===== config.mk =====
export PLATFORM = ihp-sg13g2
export DESIGN_NAME = seg_scan_display_flat
export DESIGN_NICKNAME = d
export VERILOG_FILES = /design/src/rtl/seg_pkg.sv /design/src/rtl/seg_scan_display_if.sv /design/src/rtl/seg_scan_display_bin2bcd_seq.sv /design/src/rtl/seg_scan_display.sv /design/src/flat_wrapper.sv
export SDC_FILE = /design/constraint.sdc
export NUM_CORES = 1
export LEC_CHECK = 0
export ABC_CLOCK_PERIOD_IN_PS = 1500
export BUFFER_PORTS_ARGS = -buffer_cell sg13g2_buf_2
export CAP_MARGIN = 20
export CORE_MARGIN = 30
export CORE_UTILIZATION = 55
export CTS_BUF_LIST = sg13g2_buf_4 sg13g2_buf_8 sg13g2_buf_16
export DETAILED_ROUTE_END_ITERATION = 6
export GPL_TIMING_DRIVEN = 0
export PLACE_DENSITY = 0.9
export SLEW_MARGIN = 20
export SYNTH_ARGS = -nofsm -noshare
export SYNTH_HDL_FRONTEND = slang
export SYNTH_SLANG_ARGS = --single-unit

===== constraint.sdc =====
create_clock -name i_clk -period 1.5 [get_ports i_clk]
set_input_delay 0.075 -clock i_clk [delete_from_list [all_inputs] [get_ports i_clk]]
set_output_delay 0.075 -clock i_clk [all_outputs]
set_load 0.005 [all_outputs]

===== src/rtl/seg_pkg.sv =====
// Shared types, segment table and sizing helpers for the multiplexed
// seven-segment display driver.
package seg_pkg;

    typedef enum logic [1:0] {
        ST_IDLE = 2'd0,
        ST_CONV = 2'd1,
        ST_LOAD = 2'd2
    } conv_state_t;

    // Segment patterns for decimal digits, bit order GFEDCBA (bit 0 = A).
    localparam logic [6:0] SEG_CODE [0:9] = '{
        7'b0111111, 7'b0000110, 7'b1011011, 7'b1001111, 7'b1100110,
        7'b1101101, 7'b1111101, 7'b0000111, 7'b1111111, 7'b1101111
    };

    localparam logic [6:0] SEG_BLANK = 7'b0000000;

    function automatic logic [6:0] seg_decode(input logic [3:0] nibble);
        logic [6:0] code;
        code = SEG_CODE[0];
        case (nibble)
            4'd0:    code = SEG_CODE[0];
            4'd1:    code = SEG_CODE[1];
            4'd2:    code = SEG_CODE[2];
            4'd3:    code = SEG_CODE[3];
            4'd4:    code = SEG_CODE[4];
            4'd5:    code = SEG_CODE[5];
            4'd6:    code = SEG_CODE[6];
            4'd7:    code = SEG_CODE[7];
            4'd8:    code = SEG_CODE[8];
            4'd9:    code = SEG_CODE[9];
            default: code = SEG_CODE[0];
        endcase
        return code;
    endfunction

    // Counter width able to hold 0..n-1, never narrower than one bit.
    function automatic int clog2_min1(input int n);
        return (n <= 1) ? 1 : $clog2(n);
    endfunction

endpackage


===== src/rtl/seg_scan_display_if.sv =====
// Value inputs and display pin outputs of the scan display driver, bundled
// so the counter logic (master) and the driver (slave) share one port.
interface seg_scan_display_if #(
    parameter int NDIG  = 2,
    parameter int VAL_W = 6
);

    logic [VAL_W-1:0] val;
    logic [VAL_W-1:0] aval;
    logic             alarm;
    logic             blink_en;
    logic [NDIG-1:0]  dp_mask;
    logic [6:0]       seg;
    logic             dp;
    logic [NDIG-1:0]  dig_en;
    logic             busy;

    modport master (
        output val, aval, alarm, blink_en, dp_mask,
        input  seg, dp, dig_en, busy
    );

    modport slave (
        input  val, aval, alarm, blink_en, dp_mask,
        output seg, dp, dig_en, busy
    );

endinterface


===== src/rtl/seg_scan_display_bin2bcd_seq.sv =====
// Sequential double-dabble converter: one shift/add-3 step per cycle,
// VAL_W steps after a start pulse, done flags the final step.
module bin2bcd_seq
    import seg_pkg::*;
#(
    parameter int VAL_W = 6,
    parameter int NDIG  = 2
) (
    input  logic               i_clk,
    input  logic               i_rst_n,
    input  logic               i_start,
    input  logic [VAL_W-1:0]   i_bin,
    output logic [NDIG*4-1:0]  o_bcd,
    output logic               o_done
);

    localparam int CNT_W = clog2_min1(VAL_W);
    localparam int BCD_W = NDIG * 4;

    logic [VAL_W-1:0] r_bin;
    logic [BCD_W-1:0] r_acc;
    logic [CNT_W-1:0] r_cnt;
    logic             r_active;
    logic [BCD_W-1:0] w_adj;

    // Correct every BCD nibble that would overflow past 9 on the next shift.
    generate
        for (genvar gi = 0; gi < NDIG; gi++) begin : g_adj
            assign w_adj[gi*4 +: 4] = (r_acc[gi*4 +: 4] >= 4'd5) ?
                                      (r_acc[gi*4 +: 4] + 4'd3) :
                                      r_acc[gi*4 +: 4];
        end
    endgenerate

    assign o_done = r_active && (r_cnt == CNT_W'(VAL_W - 1));
    assign o_bcd  = r_acc;

    always_ff @(posedge i_clk or negedge i_rst_n) begin
        if (!i_rst_n) begin
            r_bin    <= '0;
            r_acc    <= '0;
            r_cnt    <= '0;
            r_active <= 1'b0;
        end else if (i_start) begin
            r_bin    <= i_bin;
            r_acc    <= '0;
            r_cnt    <= '0;
            r_active <= 1'b1;
        end else if (r_active) begin
            {r_acc, r_bin} <= {w_adj, r_bin} << 1;
            r_cnt          <= r_cnt + 1'b1;
            if (o_done) begin
                r_active <= 1'b0;
            end
        end
    end

endmodule


===== src/rtl/seg_scan_display.sv =====
// Multiplexed seven-segment driver: converts the live or alarm value to BCD,
// scans NDIG digits over a shared segment bus, with decimal points and blink.
module seg_scan_display
    import seg_pkg::*;
#(
    parameter int NDIG       = 2,
    parameter int VAL_W      = 6,
    parameter int MAX_VAL    = 59,
    parameter int SCAN_DIV   = 1000,
    parameter int BLINK_DIV  = 250,
    parameter int ACTIVE_LOW = 0
) (
    input  logic              i_clk,
    input  logic              i_rst_n,
    seg_scan_display_if.slave io_disp
);

    localparam int   IDX_W = clog2_min1(NDIG);
    localparam int   PRE_W = clog2_min1(SCAN_DIV);
    localparam int   BLK_W = clog2_min1(BLINK_DIV);
    localparam logic INV   = (ACTIVE_LOW != 0);

    conv_state_t        r_state;
    conv_state_t        w_state_next;
    logic               w_start;
    logic               w_busy;
    logic               w_load;
    logic [VAL_W-1:0]   w_sel_val;
    logic [VAL_W-1:0]   r_src;
    logic [NDIG*4-1:0]  w_bcd;
    logic               w_done;
    logic [NDIG*4-1:0]  r_digits;

    logic [PRE_W-1:0]   r_presc;
    logic               w_tick;
    logic [IDX_W-1:0]   r_index;
    logic [BLK_W-1:0]   r_blink_cnt;
    logic               r_phase;
    logic               w_blink_act;

    logic [3:0]         w_digit_arr [NDIG];
    logic [NDIG-1:0]    w_onehot;
    logic [6:0]         w_seg_raw;
    logic               w_dp_raw;
    logic [6:0]         r_seg;
    logic               r_dp;
    logic [NDIG-1:0]    r_dig_en;

    assign w_sel_val = io_disp.alarm ? io_disp.aval : io_disp.val;

    bin2bcd_seq #(
        .VAL_W (VAL_W),
        .NDIG  (NDIG)
    ) u_bin2bcd (
        .i_clk   (i_clk),
        .i_rst_n (i_rst_n),
        .i_start (w_start),
        .i_bin   (w_sel_val),
        .o_bcd   (w_bcd),
        .o_done  (w_done)
    );

    always_ff @(posedge i_clk or negedge i_rst_n) begin
        if (!i_rst_n) begin
            r_state <= ST_IDLE;
        end else begin
            r_state <= w_state_next;
        end
    end

    always_comb begin
        w_state_next = r_state;
        w_start      = 1'b0;
        w_busy       = 1'b0;
        w_load       = 1'b0;
        case (r_state)
            ST_IDLE: begin
                w_start      = 1'b1;
                w_state_next = ST_CONV;
            end
            ST_CONV: begin
                w_busy = 1'b1;
                if (w_done) begin
                    w_state_next = ST_LOAD;
                end
            end
            ST_LOAD: begin
                w_load       = 1'b1;
                w_state_next = ST_IDLE;
            end
            default: w_state_next = ST_IDLE;
        endcase
    end

    // The display only ever changes here, so a half-finished conversion is never shown.
    always_ff @(posedge i_clk or negedge i_rst_n) begin
        if (!i_rst_n) begin
            r_src    <= '0;
            r_digits <= '0;
        end else begin
            if (w_start) begin
                r_src <= w_sel_val;
            end
            if (w_load) begin
                r_digits <= (32'(r_src) > 32'(MAX_VAL)) ? '0 : w_bcd;
            end
        end
    end

    assign w_tick      = (r_presc == PRE_W'(SCAN_DIV - 1));
    assign w_blink_act = io_disp.alarm & io_disp.blink_en;

    always_ff @(posedge i_clk or negedge i_rst_n) begin
        if (!i_rst_n) begin
            r_presc <= '0;
            r_index <= '0;
        end else begin
            r_presc <= w_tick ? '0 : r_presc + 1'b1;
            if (w_tick) begin
                r_index <= (r_index == IDX_W'(NDIG - 1)) ? '0 : r_index + 1'b1;
            end
        end
    end

    always_ff @(posedge i_clk or negedge i_rst_n) begin
        if (!i_rst_n) begin
            r_blink_cnt <= '0;
            r_phase     <= 1'b1;
        end else if (!w_blink_act) begin
            r_blink_cnt <= '0;
            r_phase     <= 1'b1;
        end else if (w_tick) begin
            if (r_blink_cnt == BLK_W'(BLINK_DIV - 1)) begin
                r_blink_cnt <= '0;
                r_phase     <= ~r_phase;
            end else begin
                r_blink_cnt <= r_blink_cnt + 1'b1;
            end
        end
    end

    generate
        for (genvar gi = 0; gi < NDIG; gi++) begin : g_digit
            assign w_digit_arr[gi] = r_digits[gi*4 +: 4];
            assign w_onehot[gi]    = (r_index == IDX_W'(gi));
        end
    endgenerate

    assign w_seg_raw = r_phase ? seg_decode(w_digit_arr[r_index]) : SEG_BLANK;
    assign w_dp_raw  = r_phase & io_disp.dp_mask[r_index];

    // Pin registers: polarity applied last so the internal view is always active-high.
    always_ff @(posedge i_clk or negedge i_rst_n) begin
        if (!i_rst_n) begin
            r_seg    <= {7{INV}};
            r_dp     <= INV;
            r_dig_en <= {NDIG{INV}};
        end else begin
            r_seg    <= w_seg_raw ^ {7{INV}};
            r_dp     <= w_dp_raw ^ INV;
            r_dig_en <= w_onehot ^ {NDIG{INV}};
        end
    end

    assign io_disp.seg    = r_seg;
    assign io_disp.dp     = r_dp;
    assign io_disp.dig_en = r_dig_en;
    assign io_disp.busy   = w_busy;

endmodule


===== src/flat_wrapper.sv =====
// flat-port wrapper written by rule: the top's interface ports become plain ports
module seg_scan_display_flat import seg_pkg::*;
#(
    parameter int NDIG       = 2,
    parameter int VAL_W      = 6,
    parameter int MAX_VAL    = 59,
    parameter int SCAN_DIV   = 1000,
    parameter int BLINK_DIV  = 250,
    parameter int ACTIVE_LOW = 0
)
  (i_clk, i_rst_n, io_disp_val, io_disp_aval, io_disp_alarm, io_disp_blink_en, io_disp_dp_mask, io_disp_seg, io_disp_dp, io_disp_dig_en, io_disp_busy);
  seg_scan_display_if #(.NDIG(NDIG), .VAL_W(VAL_W)) io_disp_i ();
  input  logic i_clk;
  input  logic i_rst_n;
  input wire logic [$bits(io_disp_i.val)-1:0] io_disp_val;
  input wire logic [$bits(io_disp_i.aval)-1:0] io_disp_aval;
  input wire logic [$bits(io_disp_i.alarm)-1:0] io_disp_alarm;
  input wire logic [$bits(io_disp_i.blink_en)-1:0] io_disp_blink_en;
  input wire logic [$bits(io_disp_i.dp_mask)-1:0] io_disp_dp_mask;
  output wire logic [$bits(io_disp_i.seg)-1:0] io_disp_seg;
  output wire logic [$bits(io_disp_i.dp)-1:0] io_disp_dp;
  output wire logic [$bits(io_disp_i.dig_en)-1:0] io_disp_dig_en;
  output wire logic [$bits(io_disp_i.busy)-1:0] io_disp_busy;
  assign io_disp_i.val = io_disp_val;
  assign io_disp_i.aval = io_disp_aval;
  assign io_disp_i.alarm = io_disp_alarm;
  assign io_disp_i.blink_en = io_disp_blink_en;
  assign io_disp_i.dp_mask = io_disp_dp_mask;
  assign io_disp_seg = io_disp_i.seg;
  assign io_disp_dp = io_disp_i.dp;
  assign io_disp_dig_en = io_disp_i.dig_en;
  assign io_disp_busy = io_disp_i.busy;
  seg_scan_display #(.NDIG(NDIG), .VAL_W(VAL_W), .MAX_VAL(MAX_VAL), .SCAN_DIV(SCAN_DIV), .BLINK_DIV(BLINK_DIV), .ACTIVE_LOW(ACTIVE_LOW)) u_core (.i_clk(i_clk), .i_rst_n(i_rst_n), .io_disp(io_disp_i));
endmodule

==> flow_metrics.env, run 1 <==
export IMPL_ioPinCount=29
export IMPL_tns_ns=0
export IMPL_metal2_length_um=4870
export IMPL_reg2reg_from="u_core.r_presc[5]"
export IMPL_hold_depth=3
export IMPL_maxCapViolCount=0
export IMPL_cts_tree="built"
export IMPL_worstMarginPinSlew_ns=0.329
export IMPL_hold_path_class="in -> reg"
export IMPL_cts_buffers_inserted=17
export IMPL_critPathCaptureType="flip-flop"
export IMPL_fp_dieH_um=157
export IMPL_reg2reg_depth=6
export IMPL_area_delta_synth_final_pct=26.8
export IMPL_p_sw_share_pct=14.8
export IMPL_path_clk_slew_ns=0.03
export IMPL_slowest_delay_ns=0.21
export IMPL_n_tap_cell=0
export IMPL_nets=390
export IMPL_powerDensity_nw_per_um2=728
export IMPL_worstPathRequired_ns=1.82
export IMPL_cts_root_buf="buf_4"
export IMPL_utilization_pct=72.0
export IMPL_ff2ff_setup_slack_ns=0.24
export IMPL_ys_seq_area_share_pct=58.7
export IMPL_vias=2274
export IMPL_clk_path_buf_depth=2
export IMPL_wl_metal3_um=3870
export IMPL_leakage_nw=217
export IMPL_antenna_found_initial=0
export IMPL_p_clk_share_pct=46.1
export IMPL_cpMostUsedCell="nand3_1"
export IMPL_drv_fanout=1
export IMPL_setup_viol=0
export IMPL_worstPathCellList="nand3_1 -> nor4_2 -> buf_1 -> nand3_1 -> or3_1 -> a21oi_1"
export IMPL_hp_start="io_disp_alarm"
export IMPL_min_to="u_core.r_blink_cnt[0]"
export IMPL_critPathMaxFanout=5
export IMPL_ys_ff_latch=62
export IMPL_cp_start_kind="flip-flop"
export IMPL_grt_max_degree=17
export IMPL_dieArea_sq_um=24700
export IMPL_worstSkewPairLatency_ns=0.45
export IMPL_track_usage_pct=5.29
export IMPL_synth_commonest_cells="62 x dfrbpq_1, 37 x nor2_1, 29 x a21oi_1"
export IMPL_drt_iter0_markers=155
export IMPL_grt_setup_unrepaired="false"
export IMPL_synth_cell_types=26
export IMPL_grt_pass1_wl_um=14200
export IMPL_drive_above_1_share_pct=12.4
export IMPL_slowest_stage="dfrbpq_1"
export IMPL_gr_total_overflow=0
export IMPL_critical_path_class="reg -> reg"
export IMPL_core_sq_um=9120
export IMPL_ys_flop_type="dfrbpq_1"
export IMPL_synth_most_common_cell="dfrbpq_1"
export IMPL_num_antenna_cells=0
export IMPL_dpl_hpwl_um=6440
export IMPL_drc=0
export IMPL_cp_top_family="simple AND/OR/NAND/NOR gates"
export IMPL_reg2reg_to="u_core.r_blink_cnt[7]"
export IMPL_portBuffers=27
export IMPL_regArea_sq_um=3040
export IMPL_synth_avg_cell_area_sq_um=17.8
export IMPL_p_switching_mw=0.709
export IMPL_finalCritPeriodShare_pct=84.0
export IMPL_p_comb_share_pct=4.9
export IMPL_wl_um=9120
export IMPL_vias_per_cell=6.11
export IMPL_die_w_um=157
export IMPL_first_pass_iters=4
export IMPL_routabilityCongestion=0.522
export IMPL_fin_crit_ns=1.26
export IMPL_n_fill_cell=377
export IMPL_violations="max-fanout violations"
export IMPL_synth_area_sq_um=5180
export IMPL_hold_viol=0
export IMPL_fmax_mhz=793
export IMPL_seq_power_share_pct=49.0
export IMPL_status="complete, but fails checks"
export IMPL_syn_nets=309
export IMPL_yosys_top_cells_area="dfrbpq_1 59%, nor2_1 5.2%, a21oi_1 5.1%"
export IMPL_irDropWorstVdd_mv=5.44
export IMPL_multiInputGateArea_sq_um=1930
export IMPL_ant_nets=0
export IMPL_cts_htree_levels=4
export IMPL_synth_top_area_share_pct=58.7
export IMPL_yosys_area_top_type="dfrbpq_1"
export IMPL_grt_pass1_vias=2253
export IMPL_wl_per_cell_um=24.5
export IMPL_maxSlewViolCount=0
export IMPL_path_buf_inv=1
export IMPL_synth_warnings=1
export IMPL_cp_arrival_ns=1.58
export IMPL_synthCells=291
export IMPL_slew_headroom_pct=86.9
export IMPL_clock_skew_ns=0.00338
export IMPL_p_int_mw=4.07
export IMPL_wl_metal4_um=372
export IMPL_initial_utilization_pct=56.8
export IMPL_cts_sinks=62
export IMPL_rows=25
-- sequential cells by signal, summed over array words and instances, names as in the netlist --
| name | count |
|---|---|
| u_core.r_presc | 10 |
| u_core.r_blink_cnt | 8 |
| u_core.r_digits | 8 |
| u_core.u_bin2bcd.o_bcd | 8 |
| u_core.io_disp.seg | 7 |
| u_core.u_bin2bcd.r_bin | 6 |
| u_core.r_src | 4 |
| u_core.u_bin2bcd.r_cnt | 3 |
| u_core.io_disp.dig_en | 2 |
| u_core.r_state | 2 |
| u_core.io_disp.dp | 1 |
| u_core.r_index | 1 |
| u_core.r_phase | 1 |
| u_core.u_bin2bcd.r_active | 1 |
-- cell families (layout without fill, tap and decap cells) --
logic type	count (synthesis)	count (layout)	share of synthesized area [%]
mux	9	9	3.15
xor+xnor	21	21	5.89
simple gates	105	105	17.0
flops	62	62	58.7
compound gates	60	60	11.2
buf+inv	34	115	4.00
-- power by group through the flow --
stage	registers [mW]	logic (mW)	clock network (mW)
global route	2.35	0.258	2.31
floorplan	2.36	0.105	0
detailed placement	2.36	0.205	0
CTS	2.34	0.236	2.24
finish	2.34	0.233	2.20
global placement	2.36	0.189	0
-- worst register-to-register path, stage delays in order (launching register included) --
cell      delay, ns
dfrbpq_1       0.21
nand3_1        0.12
nor4_2         0.18
buf_1          0.16
nand3_1        0.19
or3_1          0.18
a21oi_1        0.08
-- cells in the final DEF, fill, tap and decap left out --
| cell | netlist | routed |
|---|---|---|
| or3_1 | 1 | 1 |
| mux2_1 | 9 | 9 |
| dlygate4sd3_1 | 0 | 15 |
| or2_1 | 5 | 5 |
| and3_1 | 1 | 1 |
| xor2_1 | 12 | 12 |
| nand2_1 | 20 | 20 |
| a22oi_1 | 11 | 11 |
| buf_1 | 10 | 30 |
| nand3_1 | 12 | 12 |
| nor2b_1 | 6 | 6 |
| dfrbpq_1 | 62 | 62 |
| nor4_1 | 1 | 1 |
| nand2b_1 | 7 | 7 |
| nor2_1 | 37 | 37 |
| a21o_1 | 2 | 2 |
| buf_16 | 0 | 16 |
| nor4_2 | 1 | 1 |
| a21oi_1 | 29 | 29 |
| a221oi_1 | 2 | 2 |
| and2_1 | 6 | 6 |
| nand3b_1 | 1 | 1 |
| buf_2 | 1 | 28 |
| inv_1 | 23 | 25 |
| xnor2_1 | 9 | 9 |
| buf_4 | 0 | 1 |
| o21ai_1 | 16 | 16 |
| nand4_1 | 4 | 4 |
| nor3_1 | 3 | 3 |
-- worst max-delay path by stage --
stage / startpoint / to / slack, ns / cells past startpoint
2_1_floorplan: u_core.r_presc[0] / u_core.r_blink_cnt[5] / 0.37 / 6
3_3_place_gp: u_core.r_presc[0] / u_core.r_blink_cnt[5] / 0.21 / 6
3_5_place_dp: u_core.r_presc[0] / u_core.r_blink_cnt[5] / 0.07 / 7
4_1_cts: u_core.r_presc[0] / u_core.r_blink_cnt[5] / 0.03 / 7
5_1_grt: u_core.r_presc[0] / u_core.r_blink_cnt[5] / 0.08 / 7
6_report: u_core.r_presc[5] / u_core.r_blink_cnt[7] / 0.24 / 6
-- area by class of cell --
| type | instances | area share [%] |
|---|---|---|
| Sequential cell | 62 | 46.3 |
| Multi-Input combinational cell | 195 | 29.4 |
| Clock buffer | 17 | 11.3 |
| Timing Repair Buffer | 62 | 9.68 |
| Inverter | 23 | 1.91 |
| Buffer | 11 | 1.24 |
| Clock inverter | 2 | 0.166 |
-- metrics by stage --
step / cells / cell area (sq um) / setup WS, ns / hold slack, ns / power [mW]
2_1_floorplan: 291 / 5180 / 0.375 / 0.172 / 2.46
3_3_place_gp: 318 / 5420 / 0.207 / 0.253 / 2.55
3_5_place_dp: 337 / 5560 / 0.0695 / 0.263 / 2.57
4_1_cts: 371 / 6560 / 0.0303 / 0.00240 / 4.81
5_1_grt: 372 / 6560 / 0.0800 / 0.0237 / 4.91
6_report: 372 / 6560 / 0.240 / 0.00290 / 4.78
-- layer usage --
layer | track usage, % | part of all wire, % | vias up
Metal1 | - | - | 1189
Metal2 | 14.0 | 53 | 1016
Metal3 | 7.75 | 42 | 69
Metal4 | 0.112 | 4.1 | 0
Metal5 | 0 | 0 | -
-- what timing repair did --
item / in CTS / in global routing
endpoints found under the hold margin: 18 / 0
setup endpoints to repair: 0 / 2
gates resized for setup: 0 / 0
hold buffers: 15 / 0
setup buffers: 0 / 1
(Power assumes the default switching activity.)
==> run 2: changes to the inputs <==
--- a/config.mk
+++ b/config.mk
@@ -5,15 +5,16 @@
 export SDC_FILE = /design/constraint.sdc
 export NUM_CORES = 1
 export LEC_CHECK = 0
-export ABC_CLOCK_PERIOD_IN_PS = 1500
+export ABC_AREA = 1
+export ABC_CLOCK_PERIOD_IN_PS = 1100
 export BUFFER_PORTS_ARGS = -buffer_cell sg13g2_buf_2
 export CAP_MARGIN = 20
 export CORE_MARGIN = 30
-export CORE_UTILIZATION = 55
+export CORE_UTILIZATION = 52
 export CTS_BUF_LIST = sg13g2_buf_4 sg13g2_buf_8 sg13g2_buf_16
 export DETAILED_ROUTE_END_ITERATION = 6
 export GPL_TIMING_DRIVEN = 0
-export PLACE_DENSITY = 0.9
+export PLACE_DENSITY = 0.89
 export SLEW_MARGIN = 20
 export SYNTH_ARGS = -nofsm -noshare
 export SYNTH_HDL_FRONTEND = slang
==> constraint.sdc (replaced) <==
create_clock -name i_clk -period 1.1 [get_ports i_clk]
set_input_delay 0.055 -clock i_clk [delete_from_list [all_inputs] [get_ports i_clk]]
set_output_delay 0.055 -clock i_clk [all_outputs]
set_load 0.005 [all_outputs]
==> flow_metrics.env, run 2 <==
export IMPL_worstMarginPinSlew_ns=0.326
export IMPL_multiInputGateArea_sq_um=1910
export IMPL_tns_ns=0
export IMPL_path_buf_inv=2
export IMPL_drc=0
export IMPL_syn_nets=348
export IMPL_synth_cell_types=27
export IMPL_drive_above_1_share_pct=16.9
export IMPL_cts_root_buf="buf_4"
export IMPL_n_fill_cell=418
export IMPL_leakage_nw=246
export IMPL_slowest_stage="dfrbpq_2"
export IMPL_reg2reg_from="u_core.r_presc[0]"
export IMPL_die_w_um=161
export IMPL_cts_sinks=62
export IMPL_seq_power_share_pct=48.5
export IMPL_p_switching_mw=1.02
export IMPL_ys_flop_type="dfrbpq_1"
export IMPL_initial_utilization_pct=53.4
export IMPL_vias=2583
export IMPL_dieArea_sq_um=25800
export IMPL_cts_htree_levels=4
export IMPL_regMostFlops="u_core.r_presc"
export IMPL_worstSkewPairLatency_ns=0.45
export IMPL_slowest_delay_ns=0.19
export IMPL_ant_nets=0
export IMPL_final_common_cell="dfrbpq_1"
export IMPL_p_clk_share_pct=45.3
export IMPL_hold_path_class="in -> reg"
export IMPL_routabilityCongestion=0.552
export IMPL_wl_per_cell_um=21.7
export IMPL_largest_register_ffs=10
export IMPL_finalCritPeriodShare_pct=98.4
export IMPL_antenna_found_initial=0
export IMPL_powerDensity_nw_per_um2=958
export IMPL_regArea_sq_um=3040
export IMPL_p_comb_share_pct=6.2
export IMPL_setup_viol=0
export IMPL_yosys_area_top_type="dfrbpq_1"
export IMPL_hold_slack_ns=0.0510
export IMPL_wl_um=9380
export IMPL_grt_pass1_wl_um=14700
export IMPL_crit_start="u_core.r_presc[0]"
export IMPL_violations="max-fanout violations"
export IMPL_synth_avg_cell_area_sq_um=15.9
export IMPL_rows=26
export IMPL_nets=451
export IMPL_p_int_mw=5.61
export IMPL_clk_path_buf_depth=2
export IMPL_synth_top_area_share_pct=57.7
export IMPL_cp_top_family="simple AND/OR/NAND/NOR gates"
export IMPL_hold_viol=0
export IMPL_core_sq_um=9860
export IMPL_synth_area_sq_um=5260
export IMPL_dpl_hpwl_um=6420
export IMPL_path_clk_slew_ns=0.03
export IMPL_critPathMaxFanout=8
export IMPL_grt_pass1_vias=2409
export IMPL_p_sw_share_pct=15.4
export IMPL_area_delta_synth_final_pct=31.5
export IMPL_maxCapViolCount=0
export IMPL_final_cell_mix="59 x dfrbpq_1, 52 x inv_1, 42 x nand2_1"
export IMPL_grt_setup_unrepaired="true"
export IMPL_fmax_mhz=924
export IMPL_synth_commonest_cells="62 x dfrbpq_1, 51 x inv_1, 42 x nand2_1"
export IMPL_clock_skew_ns=0.00407
export IMPL_n_tap_cell=0
export IMPL_slew_headroom_pct=87.0
export IMPL_cp_start_kind="flip-flop"
export IMPL_cp_arrival_ns=1.42
export IMPL_hp_start="io_disp_alarm"
export IMPL_synth_warnings=1
export IMPL_min_to="u_core.r_src[4]"
export IMPL_drv_fanout=1
export IMPL_ff2ff_setup_slack_ns=0.02
export IMPL_ioPinCount=29
export IMPL_hold_depth=5
export IMPL_status="complete, but fails checks"
export IMPL_yosys_top_cells_area="dfrbpq_1 58%, o21ai_1 7.1%, nand2_1 5.8%"
export IMPL_drt_iter0_markers=204
export IMPL_synthCells=330
export IMPL_ys_seq_area_share_pct=57.7
export IMPL_fin_crit_ns=1.08
export IMPL_critical_path_class="reg -> reg"
export IMPL_num_antenna_cells=0
export IMPL_portBuffers=27
export IMPL_maxSlewViolCount=0
export IMPL_cts_tree="built"
export IMPL_ys_ff_latch=62
export IMPL_synth_most_common_cell="dfrbpq_1"
export IMPL_fp_dieH_um=161
export IMPL_reg2reg_to="u_core.r_blink_cnt[4]"
export IMPL_grt_max_degree=17
export IMPL_critPathCaptureType="flip-flop"
export IMPL_gr_total_overflow=0
export IMPL_vias_per_cell=5.97
export IMPL_track_usage_pct=4.98
export IMPL_irDropWorstVdd_mv=12.1
export IMPL_worstPathCellList="nand2_2 -> nor2b_2 -> nand2_2 -> nor2_2 -> buf_8 -> nor2_2 -> buf_8 -> nor3_2 -> nor2_2 -> nor2b_2"
export IMPL_cpMostUsedCell="nor2_2"
export IMPL_cts_buffers_inserted=17
export IMPL_worstPathRequired_ns=1.44
export IMPL_first_pass_iters=4
export IMPL_reg2reg_depth=10
## run 2: cell count changes in the layout (fill, tap and decap cells not counted), sizes merged, moves of 4 or more
cell,delta
a21oi,-9
a22oi,-7
buf,+13
inv,+29
mux2,-8
nand2,+25
nand2b,+6
nand3,+14
nor2,-11
nor3,+9
o21ai,+25
or2,-4
xnor2,-7
xor2,-11
## run 2: power groups by stage
stage	clock (mW)	sequential, mW	combinational [mW]
after floorplan	0	3.24	0.173
after global placement	0	3.24	0.309
after detailed placement	0	3.24	0.333
after CTS	3.05	3.21	0.387
after global routing	3.15	3.22	0.459
final	3.00	3.21	0.412
## run 2: area by class of cell
class / count / share of cell area, %
Timing Repair Buffer: 85 / 12.9
Clock buffer: 17 / 10.7
Sequential cell: 62 / 44.0
Inverter: 52 / 4.20
Clock inverter: 2 / 0.157
Buffer: 4 / 0.525
Multi-Input combinational cell: 211 / 27.6
## run 2: worst max-delay path by stage
stage                            endpoint  depth (start not counted)
floorplan           u_core.r_blink_cnt[4]                          8
global placement    u_core.r_blink_cnt[4]                          8
detailed placement  u_core.r_blink_cnt[4]                         10
CTS                 u_core.r_blink_cnt[4]                         10
global route        u_core.r_blink_cnt[4]                         10
finish              u_core.r_blink_cnt[4]                         10
## run 2: per-stage QoR
| stage | utilization [%] | area [sq um] | worst slack (ns) | power, mW | instances |
|---|---|---|---|---|---|
| 6_report | 70.2 | 6920 | 0.0175 | 6.63 | 433 |
| 5_1_grt | 70.2 | 6920 | -0.0494 | 6.83 | 433 |
| 4_1_cts | 68.5 | 6760 | -0.0151 | 6.65 | 417 |
| 3_5_place_dp | 57.2 | 5640 | -0.227 | 3.57 | 375 |
| 3_3_place_gp | 55.9 | 5510 | -0.0256 | 3.55 | 357 |
| 2_1_floorplan | - | 5260 | 0.0963 | 3.41 | 330 |
## run 2: worst reg2reg max path, stage delays in order (launching register included)
cell and delay (ns):
dfrbpq_2 0.19, nand2_2 0.06, nor2b_2 0.09, nand2_2 0.08
nor2_2 0.09, buf_8 0.10, nor2_2 0.04, buf_8 0.09
nor3_2 0.13, nor2_2 0.06, nor2b_2 0.04
## run 2: layer usage
layer,global-route usage [%],wire [um],up-vias
Metal5,0,0,-
Metal4,0.138,573,0
Metal3,7.64,3960,105
Metal2,12.7,4840,1145
Metal1,-,-,1333
## run 2: cell families (layout without fill, tap and decap cells)
group | after synthesis | count (layout) | share of synthesized area (%)
buffers and inverters | 57 | 160 | 6.35
xor gates and xnor gates | 3 | 3 | 0.828
and+or+nand+nor | 140 | 140 | 22.9
DFF | 62 | 62 | 57.7
muxes | 1 | 1 | 0.345
AOI/OAI and AO/OA | 67 | 67 | 11.8
## run 2: repair_timing
item | in CTS | in global routing
hold buffers | 18 | 0
pin swaps | 3 | 10
setup buffers | 5 | 17
hold endpoints to repair | 15 | 0
setup endpoints to repair | 18 | 20
gates resized for setup | 10 | 11
==> run 3: changes to the inputs <==
--- a/config.mk
+++ b/config.mk
@@ -7,12 +7,12 @@
 export LEC_CHECK = 0
 export ABC_AREA = 1
 export ABC_CLOCK_PERIOD_IN_PS = 1100
-export BUFFER_PORTS_ARGS = -buffer_cell sg13g2_buf_2
 export CAP_MARGIN = 20
 export CORE_MARGIN = 30
-export CORE_UTILIZATION = 52
+export CORE_UTILIZATION = 55
 export CTS_BUF_LIST = sg13g2_buf_4 sg13g2_buf_8 sg13g2_buf_16
 export DETAILED_ROUTE_END_ITERATION = 6
+export DONT_BUFFER_PORTS = 1
 export GPL_TIMING_DRIVEN = 0
 export PLACE_DENSITY = 0.89
 export SLEW_MARGIN = 20
==> flow_metrics.env, run 3 (synthesis results as in run 2) <==
export IMPL_worstMarginPinSlew_ns=0.323
export IMPL_routabilityCongestion=0.550
export IMPL_initial_utilization_pct=57.1
export IMPL_fin_crit_ns=1.09
export IMPL_nets=428
export IMPL_final_cell_mix="60 x dfrbpq_1, 51 x inv_1, 41 x o21ai_1"
export IMPL_track_usage_pct=5.15
export IMPL_fmax_mhz=921
export IMPL_cts_sinks=62
export IMPL_cts_root_buf="buf_4"
export IMPL_core_sq_um=9210
export IMPL_regMostFlops="u_core.r_presc"
export IMPL_leakage_nw=212
export IMPL_p_comb_share_pct=5.2
export IMPL_ff2ff_setup_slack_ns=0.03
export IMPL_cp_arrival_ns=1.41
export IMPL_hold_viol=0
export IMPL_critical_path_class="in -> reg"
export IMPL_n_fill_cell=382
export IMPL_drt_iter0_markers=173
export IMPL_p_switching_mw=1.01
export IMPL_cts_tree="built"
export IMPL_cp_start_kind="input port"
export IMPL_first_pass_iters=4
export IMPL_clk_path_buf_depth=2
export IMPL_ioPinCount=29
export IMPL_area_delta_synth_final_pct=28.6
export IMPL_grt_pass1_wl_um=14200
export IMPL_seq_power_share_pct=49.1
export IMPL_wl_um=9740
export IMPL_place_ws_ns=-0.232
export IMPL_drc=0
export IMPL_drv_fanout=2
export IMPL_critPathMaxFanout=8
export IMPL_worstSkewPairLatency_ns=0.45
export IMPL_p_clk_share_pct=45.7
export IMPL_p_int_mw=5.56
export IMPL_grt_pass1_vias=2272
export IMPL_hold_path_class="in -> reg"
export IMPL_die_w_um=158
export IMPL_violations="max-fanout violations"
export IMPL_cts_htree_levels=4
export IMPL_largest_register_ffs=10
export IMPL_vias_per_cell=6.00
export IMPL_antenna_found_initial=0
export IMPL_maxSlewViolCount=0
export IMPL_grt_max_degree=63
export IMPL_vias=2458
export IMPL_n_tap_cell=0
export IMPL_hold_slack_ns=0.110
export IMPL_final_common_cell="dfrbpq_1"
export IMPL_irDropWorstVdd_mv=8.86
export IMPL_dieArea_sq_um=24900
export IMPL_wl_per_cell_um=23.8
export IMPL_cts_buffers_inserted=17
export IMPL_num_antenna_cells=0
export IMPL_setup_viol=0
export IMPL_p_sw_share_pct=15.4
export IMPL_setup_ws_ns=0.0139
export IMPL_fp_dieH_um=158
export IMPL_dpl_hpwl_um=6100
export IMPL_ant_nets=0
export IMPL_portBuffers=0
export IMPL_worstPathRequired_ns=1.43
export IMPL_gr_total_overflow=0
export IMPL_status="complete, but fails checks"
export IMPL_path_clk_slew_ns=0.03
export IMPL_finalCritPeriodShare_pct=98.7
export IMPL_powerDensity_nw_per_um2=971
export IMPL_drive_above_1_share_pct=12.7
export IMPL_rows=25
export IMPL_clock_skew_ns=0.00387
export IMPL_critPathCaptureType="flip-flop"
export IMPL_grt_setup_unrepaired="true"
export IMPL_slew_headroom_pct=87.1
export IMPL_maxCapViolCount=0
==> run 3: power groups by stage <==
stage | Combinational, mW | Clock, mW | Sequential [mW]
6_report | 0.338 | 3.00 | 3.23
5_1_grt | 0.368 | 3.15 | 3.24
4_1_cts | 0.254 | 3.05 | 3.23
3_5_place_dp | 0.212 | 0 | 3.26
3_3_place_gp | 0.198 | 0 | 3.26
2_1_floorplan | 0.173 | 0 | 3.24
==> run 3: final timing paths <==
path,start,endpoint,depth (start not counted)
max,io_disp_alarm,u_core.r_blink_cnt[5],9
min,io_disp_dp_mask[0],u_core.io_disp.dp,3
max reg2reg,u_core.r_presc[1],u_core.r_blink_cnt[4],10
min reg2reg,u_core.r_index,u_core.io_disp.dig_en[1],0
max in group asynchronous,i_rst_n,u_core.u_bin2bcd.r_bin[1],2
min in group asynchronous,i_rst_n,u_core.r_blink_cnt[7],2
==> run 3: cell type report <==
type | instances | area [sq um] | share of cell area [%]
buffer | 5 | 45.4 | 0.670
clock buffer | 17 | 740 | 10.9
clock inverter | 2 | 10.9 | 0.161
inverter | 52 | 299 | 4.42
multi-input combinational | 211 | 1920 | 28.4
sequential | 62 | 3040 | 44.9
timing repair buffer | 61 | 708 | 10.5
==> run 3: layer usage <==
| metal | global-route usage, % | wire [um] | vias up |
|---|---|---|---|
| Metal4 | 0.0558 | 358 | 0 |
| Metal1 | - | - | 1288 |
| Metal2 | 13.0 | 5330 | 1117 |
| Metal3 | 8.06 | 4050 | 53 |
| Metal5 | 0 | 0 | - |
==> run 3: timing repair <==
action / in CTS / in global routing
setup buffers: 4 / 31
gates resized for setup: 11 / 15
pin swaps: 3 / 14
hold endpoints to repair: 81 / 62
hold buffers: 16 / 2
setup endpoints to repair: 18 / 20
==> run 3: per-stage QoR <==
stage	cells	cell area [sq um]	utilization (%)	power, mW	setup TNS (ns)
6_report	410	6770	73.5	6.57	0
3_5_place_dp	338	5320	57.8	3.47	-1.92
2_1_floorplan	330	5260	-	3.41	0
4_1_cts	377	6400	69.5	6.53	0
3_3_place_gp	330	5260	57.1	3.45	-0.0491
5_1_grt	410	6770	73.5	6.76	-0.245
==> run 3: critical path, cell delays in order <==
cell	delay, ns
dlygate4sd3_1	0.36
buf_4	0.09
buf_1	0.14
nand2_1	0.14
inv_1	0.13
nand2_1	0.15
inv_1	0.15
nand4_1	0.14
nand2_1	0.06
